## src/rtl/fpu_pkg.sv

```systemverilog
// Shared FPU types: binary32 field widths, compare opcodes, operand class
// bits, and the registered result bundle of the compare pipeline.
package fpu_pkg;

  localparam int FLEN   = 32;
  localparam int EXP_W  = 8;
  localparam int MANT_W = 23;

  typedef enum logic [2:0] {
    FLT  = 3'd0,
    FEQ  = 3'd1,
    FLE  = 3'd2,
    FMIN = 3'd3,
    FMAX = 3'd4
  } fcmp_op_e;

  typedef struct packed {
    logic zero;
    logic qnan;
    logic snan;
    logic sign;
  } fp_class_t;

  typedef struct packed {
    logic gt;
    logic lt;
    logic eq;
    logic nan;
    logic invalid;
    logic flt;
    logic feq;
    logic fle;
    logic fmin;
    logic fmax;
  } fcmp_res_t;

endpackage

```

## src/rtl/fp_classify.sv

```systemverilog
// Combinational binary32 classifier: zero, quiet/signalling NaN and sign.
module fp_classify
  import fpu_pkg::*;
(
  input  logic [FLEN-1:0] operand_i,
  output fp_class_t       class_o
);

  logic [EXP_W-1:0]  expField;
  logic [MANT_W-1:0] mantField;

  assign expField  = operand_i[FLEN-2 -: EXP_W];
  assign mantField = operand_i[MANT_W-1:0];

  // The mantissa MSB is the quiet bit; an all-ones exponent with zero mantissa is infinity.
  assign class_o.zero = (expField == '0) && (mantField == '0);
  assign class_o.qnan = (&expField) && mantField[MANT_W-1];
  assign class_o.snan = (&expField) && !mantField[MANT_W-1] && (|mantField);
  assign class_o.sign = operand_i[FLEN-1];

endmodule

```

## src/rtl/fp_compare_pipe.sv

```systemverilog
// Two-stage binary32 compare: S1 classifies and compares magnitudes,
// S2 resolves sign ordering and holds the result under backpressure.
module fp_compare_pipe
  import fpu_pkg::*;
(
  input  logic            i_clk,
  input  logic            i_reset,
  input  logic            i_flush,
  input  logic            i_valid,
  output logic            o_ready,
  input  logic [FLEN-1:0] i_rs1_f,
  input  logic [FLEN-1:0] i_rs2_f,
  input  logic [2:0]      i_op,
  output logic            o_valid,
  input  logic            i_ready,
  output logic [FLEN-1:0] o_rs1_f,
  output logic [FLEN-1:0] o_rs2_f,
  output logic            o_flt,
  output logic            o_feq,
  output logic            o_fle,
  output logic            o_fmin,
  output logic            o_fmax,
  output logic            o_greater_than,
  output logic            o_less_than,
  output logic            o_equal,
  output logic            o_nan,
  output logic            o_invalid
);

  logic            s1_valid_q;
  logic [FLEN-1:0] s1_rs1_q, s1_rs2_q;
  logic [2:0]      s1_op_q;
  fp_class_t       s1_cls1_q, s1_cls2_q;
  logic            s1_mag_lt_q, s1_mag_eq_q;

  logic            s2_valid_q;
  logic [FLEN-1:0] s2_rs1_q, s2_rs2_q;
  fcmp_res_t       res_d, res_q;

  fp_class_t       cls1_d, cls2_d;
  logic            s2Advance;
  logic            anyNan, anySnan, bothZero;

  fp_classify u_cls_rs1 (.operand_i(i_rs1_f), .class_o(cls1_d));
  fp_classify u_cls_rs2 (.operand_i(i_rs2_f), .class_o(cls2_d));

  assign s2Advance = !s2_valid_q || i_ready;
  assign o_ready   = !s1_valid_q || s2Advance;

  always_ff @(posedge i_clk) begin
    if (i_reset || i_flush) begin
      s1_valid_q <= 1'b0;
    end else if (o_ready) begin
      s1_valid_q <= i_valid;
    end
  end

  // Payload needs no reset: it is only observed through s1_valid_q.
  always_ff @(posedge i_clk) begin
    if (i_valid && o_ready) begin
      s1_rs1_q    <= i_rs1_f;
      s1_rs2_q    <= i_rs2_f;
      s1_op_q     <= i_op;
      s1_cls1_q   <= cls1_d;
      s1_cls2_q   <= cls2_d;
      s1_mag_lt_q <= i_rs1_f[FLEN-2:0] <  i_rs2_f[FLEN-2:0];
      s1_mag_eq_q <= i_rs1_f[FLEN-2:0] == i_rs2_f[FLEN-2:0];
    end
  end

  assign anySnan  = s1_cls1_q.snan | s1_cls2_q.snan;
  assign anyNan   = anySnan | s1_cls1_q.qnan | s1_cls2_q.qnan;
  assign bothZero = s1_cls1_q.zero & s1_cls2_q.zero;

  always_comb begin
    res_d     = '0;
    res_d.nan = anyNan;
    if (!anyNan) begin
      if ((s1_rs1_q == s1_rs2_q) || bothZero) begin
        res_d.eq = 1'b1;
      end else if (s1_cls1_q.sign != s1_cls2_q.sign) begin
        res_d.lt = s1_cls1_q.sign;
        res_d.gt = s1_cls2_q.sign;
      end else if (!s1_cls1_q.sign) begin
        res_d.lt = s1_mag_lt_q;
        res_d.gt = !s1_mag_lt_q && !s1_mag_eq_q;
      end else begin
        res_d.lt = !s1_mag_lt_q && !s1_mag_eq_q;
        res_d.gt = s1_mag_lt_q;
      end
    end
    // Ordered compares signal on any NaN; equality and min/max only on signalling NaN.
    case (s1_op_q)
      FLT:     begin res_d.flt  = 1'b1; res_d.invalid = anyNan;  end
      FEQ:     begin res_d.feq  = 1'b1; res_d.invalid = anySnan; end
      FLE:     begin res_d.fle  = 1'b1; res_d.invalid = anyNan;  end
      FMIN:    begin res_d.fmin = 1'b1; res_d.invalid = anySnan; end
      FMAX:    begin res_d.fmax = 1'b1; res_d.invalid = anySnan; end
      default: ;
    endcase
  end

  always_ff @(posedge i_clk) begin
    if (i_reset) begin
      s2_valid_q <= 1'b0;
      s2_rs1_q   <= '0;
      s2_rs2_q   <= '0;
      res_q      <= '0;
    end else if (i_flush) begin
      s2_valid_q <= 1'b0;
    end else if (s2Advance) begin
      s2_valid_q <= s1_valid_q;
      if (s1_valid_q) begin
        s2_rs1_q <= s1_rs1_q;
        s2_rs2_q <= s1_rs2_q;
        res_q    <= res_d;
      end
    end
  end

  assign o_valid        = s2_valid_q;
  assign o_rs1_f        = s2_rs1_q;
  assign o_rs2_f        = s2_rs2_q;
  assign o_greater_than = res_q.gt;
  assign o_less_than    = res_q.lt;
  assign o_equal        = res_q.eq;
  assign o_nan          = res_q.nan;
  assign o_invalid      = res_q.invalid;
  assign o_flt          = res_q.flt;
  assign o_feq          = res_q.feq;
  assign o_fle          = res_q.fle;
  assign o_fmin         = res_q.fmin;
  assign o_fmax         = res_q.fmax;

endmodule

```

## config.mk

```make
export PLATFORM = ihp-sg13g2
export DESIGN_NAME = fp_compare_pipe
export DESIGN_NICKNAME = d
export VERILOG_FILES = /design/src/rtl/fpu_pkg.sv /design/src/rtl/fp_classify.sv /design/src/rtl/fp_compare_pipe.sv
export SDC_FILE = /design/constraint.sdc
export NUM_CORES = 1
export LEC_CHECK = 0
export BUFFER_PORTS_ARGS = -buffer_cell sg13g2_buf_2
export CAP_MARGIN = 20
export CORE_UTILIZATION = 25
export DETAILED_ROUTE_END_ITERATION = 10
export PLACE_DENSITY = 0.47
export SYNTH_ARGS = -nofsm -noshare
export SYNTH_HDL_FRONTEND = slang
export SYNTH_SLANG_ARGS = --single-unit
```

## constraint.sdc

```tcl
create_clock -name i_clk -period 3.5 [get_ports i_clk]
set_clock_uncertainty 0.2 [all_clocks]
set_input_delay 0.525 -clock i_clk [delete_from_list [all_inputs] [get_ports i_clk]]
set_output_delay 0.525 -clock i_clk [all_outputs]
set_load 0.02 [all_outputs]
```

-- After elaboration in Yosys (flattened, before gate mapping)
Cells that the tools add are included.
- logic and storage cells: 84
- output and inout bits: 76
- bits in read-only memories: 0
- input bits: 72
- register bits: 153
- memories: 0
- memory bits (writable): 0
- latch bits: 0
- muxes and demuxes: 11
- multipliers: 0
- bitwise gates (word level): 5
- $add $sub $neg: 0
- eq/ne operators: 7
- reductions and logical operators: 33
- $lt $le $gt $ge: 1
- divide/modulo/power cells: 0
- shift-type cells: 0
- operators by type and width (operator ; number):
    logical NOT 23 bit ; 2
    OR reduction 23 bit ; 2
    equality test 32 bit ; 1
    equality test 31 bit ; 1
    less-than comparator 31 bit ; 1
    logical NOT 8 bit ; 2
    AND reduction 8 bit ; 2
    logical AND 1 bit ; 10
    equality test 3 x 2 -> 1 bit, second input constant ; 2
    logical NOT 1 bit ; 6
    2-to-1 mux 1 bit ; 6
    2-to-1 mux 2 bit ; 3
    logical OR 1 bit ; 4
    OR reduction 2 bit ; 2
    equality test 3 x 1 -> 1 bit, second input constant ; 1
    equality test 3 bit, second input constant ; 1
    logical NOT 3 bit ; 1
    2-to-1 mux 3 bit ; 1
    bitwise OR 1 bit ; 3
    AND reduction 3 bit ; 1
    OR reduction 3 bit ; 1
    one-hot mux 1 bit (2 select lines) ; 1
    bitwise AND 1 bit ; 1
    inequality test 1 bit ; 1
    NOT 1 bit ; 1

-- Longest topological paths before layout
Gate-level depths: netlist of the first run.
- word-level depth: 6
- mapped depth: 8
- gate-level depth less buffers: 7

-- Hierarchy
From an unflattened synthesis of the first run, not the netlist that was laid out.
- cells, all modules: 750
- area, all modules: 13460.7 um^2
- modules (own cells, without submodules) (module ; area each (um^2) ; cells an instance ; times used ; seq. area each (um^2)):
    fp_compare_pipe ; 13018.0 ; 714 ; 1 ; 7495.3
    fp_classify ; 221.4 ; 18 ; 2 ; 0.0

-- Least setup slack after synthesis of the first run
No wires, ideal clock.
- kind: input to register
- start: input i_rs2_f[19]
- end: register s1_mag_lt_q
- path buffers: 0
- cell stages on the path: 7
- slack: 1.847 ns
- required time: 3.181 ns
- setup time: 0.119 ns
- data arrival time: 1.334 ns
- cell sequence: xor2_1 -> nor4_2 -> nand4_1 -> nor4_2 -> nand2_2 -> a21o_1 -> a21o_1
- longest elaborated chain between the ends: 1
- ends and longest elaborated chain (what ; line ; RTL):
    start, declared ; fp_compare_pipe.sv:12 ; input logic [FLEN-1:0] i_rs2_f,
    less-than comparator 31 bit ; fp_compare_pipe.sv:66 ; s1_mag_lt_q <= i_rs1_f[FLEN-2:0] < i_rs2_f[FLEN-2:0];
    end signal, assigned ; fp_compare_pipe.sv:66 ;
    end, declared ; fp_compare_pipe.sv:34 ; logic s1_mag_lt_q, s1_mag_eq_q;
No other way between the ends.
A chain may end at the register's enable or synchronous reset.

-- Worst setup path after layout of the first run
- start: register s2_valid_q, in the netlist o_valid
- end: register s1_rs2_q[14]
- longest elaborated chain between the ends: 4
- ends and longest elaborated chain (what ; line ; RTL):
    start, declared ; fp_compare_pipe.sv:36 ; logic s2_valid_q;
    start signal, assigned ; fp_compare_pipe.sv:112 ; s2_valid_q <= s1_valid_q;
    logical NOT 1 bit ; fp_compare_pipe.sv:47 ; assign s2Advance = !s2_valid_q || i_ready;
    logical OR 1 bit ; fp_compare_pipe.sv:47 ;
    logical OR 1 bit ; fp_compare_pipe.sv:48 ; assign o_ready = !s1_valid_q || s2Advance;
    logical AND 1 bit ; fp_compare_pipe.sv:60 ; if (i_valid && o_ready) begin
    end signal, assigned ; fp_compare_pipe.sv:62 ; s1_rs2_q <= i_rs2_f;
    end, declared ; fp_compare_pipe.sv:31 ; logic [FLEN-1:0] s1_rs1_q, s1_rs2_q;
No other way between the ends.

==> results_dict.tcl, run 1 <==
set metrics [dict create \
    finalHoldWorstSlack_ns 0.0827 \
    grt_antenna_before_repair 0 \
    min_path_type "reg2reg" \
    antenna_left 0 \
    start_util_pct 25.5 \
    path_cells "nor2b_2 -> nand2_1 -> nand2_2 -> buf_1 -> buf_1 -> buf_1 -> buf_1 -> mux2_1" \
    rsz0062_at_grt "false" \
    cts_tree "done" \
    cp-start-kind "register" \
    port-buffer-count 147 \
    path_depth 8 \
    synth.distinct_cells 32 \
    clkLatencyLatePin_ns 0.37 \
    cts_root_buf "buf_8" \
    ff_latch_area_um2 7400 \
    final.setup.worst_slack_ns 1.65 \
    r2r_cells 8 \
    maxCapViolCount 0 \
    yosys_warnings 1 \
    synth_area_leaders "dfrbpq_1 56%, nand2_1 8.7%, mux2_1 7.1%" \
    ys_ff_latch 151 \
    setup_violations 0 \
    cpMostUsedCell "buf_1" \
    die_height_um 265 \
    postLayoutCoreUtil_pct 33.1 \
    routed_via_density 5.35 \
    syn_area_per_cell_um2 17.9 \
    clk_pin_slew_ns 0.03 \
    ctsHtreeMaxLevel 5 \
    r2r_slack_ns 1.65 \
    fill_cells 3480 \
    hpwl_um 26900 \
    ys_seq_area_share_pct 55.7 \
    die_area_um2 70400 \
    fp.dieW_um 265 \
    cp_max_fo 8 \
    core_area_um2 52100 \
    slew_headroom_pct 83.0 \
    grt_pass1_wl_um 47700 \
    finalPower_mw 4.78 \
    io_pins 148 \
    cp_num_buf_inv 4 \
    max_stage_delay_ns 0.25 \
    place_area_um2 15700 \
    yosysMostFrequentCell "nand2_1" \
    synth_area_leader_cell "dfrbpq_1" \
    dpl.cell_count 1049 \
    synth_area_um2 13300 \
    drv_fanout 1 \
    crit_arrival_ns 1.90 \
    fmax_mhz 541 \
    tightest_slew_ns 0.426 \
    finalCritPeriodShare_pct 52.8 \
    tns_ns 0 \
    worstPathRequired_ns 3.55 \
    endpoint_kind "register" \
    violations "fanout limit" \
    drv_slew 0 \
    dr.pass1.iters 4 \
    period_needed_ns 1.85 \
    layout-drive-gt1-share_pct 18.4 \
    synth_common_cells "159 x nand2_1, 151 x dfrbpq_1, 79 x a21oi_1, 52 x mux2_1, 43 x xor2_1" \
    p_per_area_nw_per_um2 277 \
    cts_buffer_depth 3 \
    cts_buffers 49 \
    area_delta_synth_final_pct 30.0 \
    finalInstanceArea_um2 17200 \
    ys.flop_type "dfrbpq_1" \
    cts.sinks 151 \
    whs_path_depth 2 \
    drt_iter0_drc 230 \
    crit_type "reg2reg" \
    grt_max_degree 17 \
    grt_overflow 0 \
    ctsHoldBuffers 0 \
    gp_congestion 0.500 \
    hold_violations 0 \
    slowest_stage "buf_1" \
    wl_per_cell_um 29.8 \
    grt_pass1_vias 6390 \
    peakVddDrop_mv 6.12 \
    routed_wl_um 33000 \
    grt_usage_pct 6.17 \
    diodes 0 \
    synthCells 742 \
    nWellTaps 0 \
    cts_setup_buffers 0 \
    multi_input_area_um2 5390 \
    critPathTopFamily "buffers and inverters" \
    drc 0 \
    dp_slack_ns 1.28 \
    leakage_nw 2260 \
    nets 1172 \
    num_vias 5923 \
    synth_top_area_share_pct 55.7 \
    rows 60 \
    outcome "finished with violations" \
    cts_resized 0 \
    finalNonFillerCells 1107 \
]
metal layers:
metal   vias up  track usage, %  wire, um
Metal2     2642            14.6     17400
Metal4        0               0       269
Metal3       49            10.5     15300
Metal1     3232               -         -
Metal5        -               0         0
power by group:
group	switching [mW]	internal, mW
combinational	0.171	0.135
clock	0.627	1.36
sequential	0.0529	2.43
area by class of cell:
class                   instances  area share [%]
clock buffers                  49            8.72
clock inverters                 9           0.284
inverters                      21           0.673
multi-input cells             529            31.2
flip-flops and latches        151            42.9
tie cells                     151            6.35
repair buffers                197            9.84
worst min-delay path, cell delays in order (launching register included):
cell	delay (ns)
dfrbpq_1	0.17
nand2_1	0.04
o21ai_1	0.04
worst paths after layout:
| path | endpoint | startpoint |
|---|---|---|
| max | s1_rs2_q[14]$_DFFE_PP_ | o_valid$_SDFFE_PP0P_ |
| min | s1_cls2_q[3]$_DFFE_PP_ | s1_cls2_q[3]$_DFFE_PP_ |
| max reg2reg | s1_rs2_q[14]$_DFFE_PP_ | o_valid$_SDFFE_PP0P_ |
| min reg2reg | s1_cls2_q[3]$_DFFE_PP_ | s1_cls2_q[3]$_DFFE_PP_ |
sequential cells by signal (all words and copies together) (netlist names), 3 cells and up:
signal	count
s1_rs2_q	32
s1_cls1_q	3
s1_rs1_q	32
o_rs1_f	32
o_rs2_f	32
s1_cls2_q	3
s1_op_q	3
cell usage in the layout, fill, tap and decap left out, drive strengths merged, types with 4 or more instances in the layout:
cell and instances:
nor3 11, nand3 7, xor2 43, nor4 33
nand2 161, mux2 53, dfrbpq 151, a21oi 79
nand4 11, nor2b 20, o21ai 37, nor2 21
nand2b 24, a221oi 4, tiehi 151, buf 246
a22oi 8, inv 30
kinds of logic after synthesis:
kind of cell / after synthesis / synth area share [%]
xor gates and xnor gates: 46 / 5.03
AOI/OAI and AO/OA: 131 / 9.31
muxes: 53 / 7.26
and+or+nand+nor: 299 / 19.0
other: 1 / 0.0547
DFF: 151 / 55.7
buffers and inverters: 61 / 3.61
No activity file was read; power rests on OpenSTA's default activity.
==> run 2: changes to the inputs <==
==> constraint.sdc (replaced) <==
create_clock -name i_clk -period 1.9 [get_ports i_clk]
set_clock_uncertainty 0.2 [all_clocks]
set_input_delay 0.285 -clock i_clk [delete_from_list [all_inputs] [get_ports i_clk]]
set_output_delay 0.285 -clock i_clk [all_outputs]
set_load 0.02 [all_outputs]
==> results_dict.tcl, run 2 (synthesis results as in run 1) <==
set metrics [dict create \
    postLayoutCoreUtil_pct 35.6 \
    hold_end "s1_mag_lt_q$_DFFE_PP_" \
    ff_latch_area_um2 7400 \
    dpl.cell_count 1059 \
    p_seq_share_pct 51.4 \
    drc 0 \
    cts_buffers 49 \
    die_height_um 265 \
    p_sw_share_pct 17.8 \
    p_clk_share_pct 41.0 \
    finalNonFillerCells 1188 \
    outcome "finished with violations" \
    gp_congestion 0.490 \
    violations "fanout limit" \
    cp_num_buf_inv 2 \
    diodes 0 \
    crit_type "in2reg" \
    tightest_slew_ns 0.292 \
    fmax_mhz 602 \
    antenna_left 0 \
    leakage_nw 2200 \
    layout_commonest_cell "nand2_1" \
    cts_setup_buffers 0 \
    clkLatencyLatePin_ns 0.37 \
    p_sw_mw 1.58 \
    wl_per_cell_um 29.0 \
    min_path_type "in2reg" \
    grt_overflow 0 \
    grt_max_degree 17 \
    start_util_pct 25.5 \
    cts.sinks 151 \
    slew_headroom_pct 88.4 \
    rsz0062_at_grt "false" \
    finalCritPeriodShare_pct 87.4 \
    tns_ns 0 \
    r2r_start "o_valid$_SDFFE_PP0P_" \
    rows 60 \
    crit_arrival_ns 1.72 \
    layout-drive-gt1-share_pct 18.5 \
    area_delta_synth_final_pct 40.0 \
    final_cell_mix "159 x nand2_1, 157 x buf_2, 151 x dfrbpq_1, 151 x tiehi, 79 x a21oi_1" \
    cts_buffer_depth 3 \
    hold_violations 0 \
    drt_iter0_drc 217 \
    nWellTaps 0 \
    critPathTopFamily "simple AND/OR/NAND/NOR gates" \
    cts_tree "done" \
    grt_pass1_vias 6994 \
    drv_fanout 1 \
    ctsHoldBuffers 71 \
    whs_path_depth 3 \
    pwr-share-comb_pct 7.6 \
    peakVddDrop_mv 6.24 \
    core_area_um2 52100 \
    hold_start "i_valid" \
    clk_pin_slew_ns 0.03 \
    grt_pass1_wl_um 51200 \
    slowest_stage "dlygate4sd3_1" \
    grt_usage_pct 6.55 \
    ctsHtreeMaxLevel 5 \
    num_vias 6251 \
    cts_root_buf "buf_8" \
    path_depth 9 \
    multi_input_area_um2 5390 \
    cp-start-kind "primary input" \
    port-buffer-count 147 \
    p_per_area_nw_per_um2 479 \
    io_pins 148 \
    drv_slew 0 \
    finalHoldWorstSlack_ns 0.0185 \
    die_area_um2 70400 \
    maxCapViolCount 0 \
    path_cells "dlygate4sd3_1 -> buf_2 -> nor2b_1 -> nor4_2 -> nand4_1 -> nor4_2 -> nand2_2 -> a21o_1 -> a21o_1" \
    routed_wl_um 34400 \
    cts_resized 0 \
    p_int_mw 7.33 \
    routed_via_density 5.26 \
    setup_violations 0 \
    hpwl_um 27700 \
    grt_antenna_before_repair 0 \
    fill_cells 3399 \
    r2r_slack_ns 0.41 \
    period_needed_ns 1.66 \
    dr.pass1.iters 4 \
    regToRegEndpoint "s1_rs2_q[5]$_DFFE_PP_" \
    nets 1253 \
    cp_max_fo 6 \
    max_stage_delay_ns 0.37 \
    r2r_cells 6 \
    endpoint_kind "register" \
    worstPathRequired_ns 1.96 \
    fp.dieW_um 265 \
]
[run 2: cell count changes in the layout (fill, tap and decap cells not counted)]
cell,previous run,this run
buf_8,33,38
buf_4,0,1
buf_2,147,157
dlygate4sd3_1,0,71
buf_1,50,44
[run 2: layer usage]
layer	wire length (um)	GRT usage [%]	share of wire [%]	vias up
Metal2	18100	15.5	53	2819
Metal3	15900	11.1	46	48
Metal1	-	-	-	3384
Metal5	0	0	0	-
Metal4	408	0	1.2	0
[run 2: final cells by class]
cell class / instances / area share (%)
sequential: 151 / 39.8
clock buffer: 49 / 8.09
timing repair buffer: 278 / 16.3
multi-input combinational: 529 / 29.0
inverter: 21 / 0.625
tie: 151 / 5.90
clock inverter: 9 / 0.264
[run 2: power by group through the flow]
| stage | registers [mW] | logic [mW] | clock network [mW] |
|---|---|---|---|
| finish | 4.58 | 0.677 | 3.66 |
| CTS | 4.58 | 0.687 | 3.72 |
| detailed placement | 4.61 | 0.589 | 0 |
| floorplan | 4.60 | 0.337 | 0 |
| global route | 4.60 | 0.753 | 3.88 |
| global placement | 4.61 | 0.590 | 0 |
[run 2: tightest hold or removal path, cell delays in order]
cell and delay [ns]:
buf_2 0.08, a21oi_1 0.11, a21o_1 0.08
[run 2: stage by stage]
step           worst slack (ns)  total power [mW]  instance area (um2)
2_1_floorplan             0.487              4.93                14400
3_3_place_gp              0.265              5.20                15900
3_5_place_dp              0.204              5.20                15900
4_1_cts                   0.214              8.99                18600
5_1_grt                  0.0939              9.23                18600
6_report                  0.239              8.91                18600
[run 2: how the worst max path moves through the flow]
stage                startpoint                     to  slack, ns
global route         i_rs1_f[9]  s1_mag_lt_q$_DFFE_PP_       0.09
floorplan           i_rs2_f[19]  s1_mag_lt_q$_DFFE_PP_       0.49
finish              i_rs2_f[22]  s1_mag_lt_q$_DFFE_PP_       0.24
detailed placement   i_rs1_f[9]  s1_mag_lt_q$_DFFE_PP_       0.20
global placement     i_rs1_f[9]  s1_mag_lt_q$_DFFE_PP_       0.26
CTS                  i_rs1_f[9]  s1_mag_lt_q$_DFFE_PP_       0.21
==> run 3: changes to the inputs <==
--- a/config.mk
+++ b/config.mk
@@ -5,6 +5,7 @@
 export SDC_FILE = /design/constraint.sdc
 export NUM_CORES = 1
 export LEC_CHECK = 0
+export ABC_AREA = 1
 export BUFFER_PORTS_ARGS = -buffer_cell sg13g2_buf_2
 export CAP_MARGIN = 20
 export CORE_UTILIZATION = 25
==> constraint.sdc (replaced) <==
create_clock -name i_clk -period 2.1 [get_ports i_clk]
set_clock_uncertainty 0.2 [all_clocks]
set_input_delay 0.315 -clock i_clk [delete_from_list [all_inputs] [get_ports i_clk]]
set_output_delay 0.315 -clock i_clk [all_outputs]
set_load 0.02 [all_outputs]
==> results_dict.tcl, run 3 <==
set metrics [dict create \
    outcome "finished with violations" \
    violations "fanout limit" \
    peakVddDrop_mv 4.45 \
    dr.pass1.iters 4 \
    p_sw_mw 1.48 \
    tightest_slew_ns 0.297 \
    setup_violations 0 \
    path_cells "dlygate4sd3_1 -> buf_2 -> inv_2 -> buf_1 -> buf_1 -> nand2b_1 -> a21oi_1 -> dlygate4sd3_1" \
    grt_antenna_before_repair 0 \
    pwr-share-comb_pct 7.7 \
    ys.flop_type "dfrbpq_1" \
    cts_setup_buffers 0 \
    tns_ns 0 \
    gp_congestion 0.529 \
    synth_top_area_share_pct 54.8 \
    drc 0 \
    die_area_um2 71500 \
    critPathTopFamily "buffers and inverters" \
    synth_area_um2 13500 \
    fmax_mhz 573 \
    nets 1359 \
    yosys_warnings 1 \
    io_pins 148 \
    synth_area_leader_cell "dfrbpq_1" \
    postLayoutCoreUtil_pct 34.6 \
    slew_headroom_pct 88.1 \
    start_util_pct 25.2 \
    area_delta_synth_final_pct 37.2 \
    dp_slack_ns 0.368 \
    p_seq_share_pct 51.5 \
    cp_max_fo 8 \
    clk_pin_slew_ns 0.02 \
    worstPathRequired_ns 2.15 \
    hold_start "i_rs2_f[25]" \
    hpwl_um 29100 \
    grt_pass1_vias 7313 \
    port-buffer-count 147 \
    p_per_area_nw_per_um2 437 \
    cp-start-kind "primary input" \
    cts_resized 0 \
    ys_ff_latch 151 \
    drv_fanout 1 \
    grt_pass1_wl_um 52700 \
    cts_root_buf "buf_8" \
    fp.dieW_um 267 \
    finalCritPeriodShare_pct 83.1 \
    fill_cells 3574 \
    leakage_nw 2280 \
    grt_usage_pct 6.57 \
    clkLatencyLatePin_ns 0.37 \
    maxCapViolCount 0 \
    cts_buffers 49 \
    r2r_start "o_valid$_SDFFE_PP0P_" \
    rsz0062_at_grt "false" \
    nWellTaps 0 \
    drv_slew 0 \
    syn_area_per_cell_um2 15.9 \
    layout_commonest_cell "buf_2" \
    crit_type "in2reg" \
    final_cell_mix "156 x buf_2, 151 x dfrbpq_1, 151 x tiehi" \
    p_int_mw 6.60 \
    ctsHtreeMaxLevel 5 \
    p_sw_share_pct 18.3 \
    final.setup.worst_slack_ns 0.354 \
    synth_area_leaders "dfrbpq_1 55%, o21ai_1 9.1%, nand2_1 6.7%" \
    grt_overflow 0 \
    ys_seq_area_share_pct 54.8 \
    antenna_left 0 \
    routed_via_density 5.23 \
    grt_max_degree 17 \
    cts.sinks 151 \
    rows 61 \
    p_clk_share_pct 40.8 \
    cts_buffer_depth 3 \
    synth_common_cells "151 x dfrbpq_1, 136 x o21ai_1, 124 x nand2_1, 122 x inv_1, 87 x a21oi_1" \
    diodes 0 \
    max_stage_delay_ns 0.37 \
    synthCells 848 \
    cts_tree "done" \
    core_area_um2 53500 \
    die_height_um 267 \
    wl_per_cell_um 27.3 \
    num_vias 6763 \
    hold_violations 0 \
    finalPower_mw 8.09 \
    cp-startpoint "i_reset" \
    layout-drive-gt1-share_pct 18.5 \
    period_needed_ns 1.75 \
    synth.distinct_cells 34 \
    cp_num_buf_inv 6 \
    endpoint_kind "register" \
    slowest_stage "dlygate4sd3_1" \
    min_path_type "in2reg" \
    crit_arrival_ns 1.80 \
    routed_wl_um 35400 \
    drt_iter0_drc 316 \
    yosysMostFrequentCell "dfrbpq_1" \
]
## run 3: worst paths after layout
path,end,depth (start not counted),slack [ns]
setup / recovery,o_valid$_SDFFE_PP0P_,8,0.35
hold / removal,s1_rs2_q[25]$_DFFE_PP_,3,0.02
setup reg to reg,s1_cls2_q[3]$_DFFE_PP_,7,0.60
hold reg to reg,o_rs1_f[15]$_SDFFE_PP0P_,2,0.08
## run 3: what timing repair did
item	in CTS	in global routing
hold buffers	67	0
setup endpoints to repair	0	0
hold endpoints to repair	73	0
## run 3: cells by family (layout without fill, tap and decap cells)
| kind of cell | after synthesis | in the layout | synth area share [%] |
|---|---|---|---|
| AOI/OAI and AO/OA | 248 | 248 | 17.1 |
| xor gates and xnor gates | 21 | 21 | 2.26 |
| buffers and inverters | 179 | 475 | 10.1 |
| DFF | 151 | 151 | 54.8 |
| muxes | 5 | 5 | 0.672 |
| other | 1 | 151 | 0.0538 |
| and+or+nand+nor | 243 | 243 | 15.1 |
## run 3: layer usage
metal	track usage, %	share of wire (%)	wire [um]	vias up
Metal1	-	-	-	3670
Metal2	15.2	50	17800	3027
Metal3	11.3	48	17000	64
Metal4	0.168	1.5	548	2
Metal5	0	0.0028	1	-
## run 3: worst reg2reg max path, stage delays in order (launching register included)
cell and delay (ns):
dfrbpq_1 0.18, nand3_1 0.07, nand2_1 0.26, buf_2 0.21, nor2_2 0.10, nand4_1 0.13
nor3_1 0.13, a21o_1 0.09
## run 3: cell type report
type | instances | area (um2) | share of cell area (%)
inverters | 140 | 824 | 4.45
repair buffers | 277 | 2910 | 15.7
multi-input cells | 517 | 4740 | 25.6
clock inverters | 9 | 49.0 | 0.265
tie cells | 151 | 1100 | 5.92
flip-flops and latches | 151 | 7400 | 40.0
clock buffers | 49 | 1500 | 8.12
## run 3: power by group through the flow
stage / sequential (mW) / combinational [mW] / clock [mW]
after floorplan: 4.18 / 0.324 / 0
after global routing: 4.19 / 0.699 / 3.49
after detailed placement: 4.20 / 0.543 / 0
after global placement: 4.20 / 0.541 / 0
after CTS: 4.17 / 0.627 / 3.35
final: 4.17 / 0.623 / 3.30
## run 3: through the flow
| stage | hold WS (ns) | instances | area, um2 |
|---|---|---|---|
| global placement | 0.0779 | 1169 | 15900 |
| CTS | 0.00477 | 1294 | 18500 |
| global route | 0.0131 | 1294 | 18500 |
| floorplan | 0.0667 | 998 | 14600 |
| detailed placement | 0.0802 | 1169 | 15900 |
| finish | 0.0230 | 1294 | 18500 |
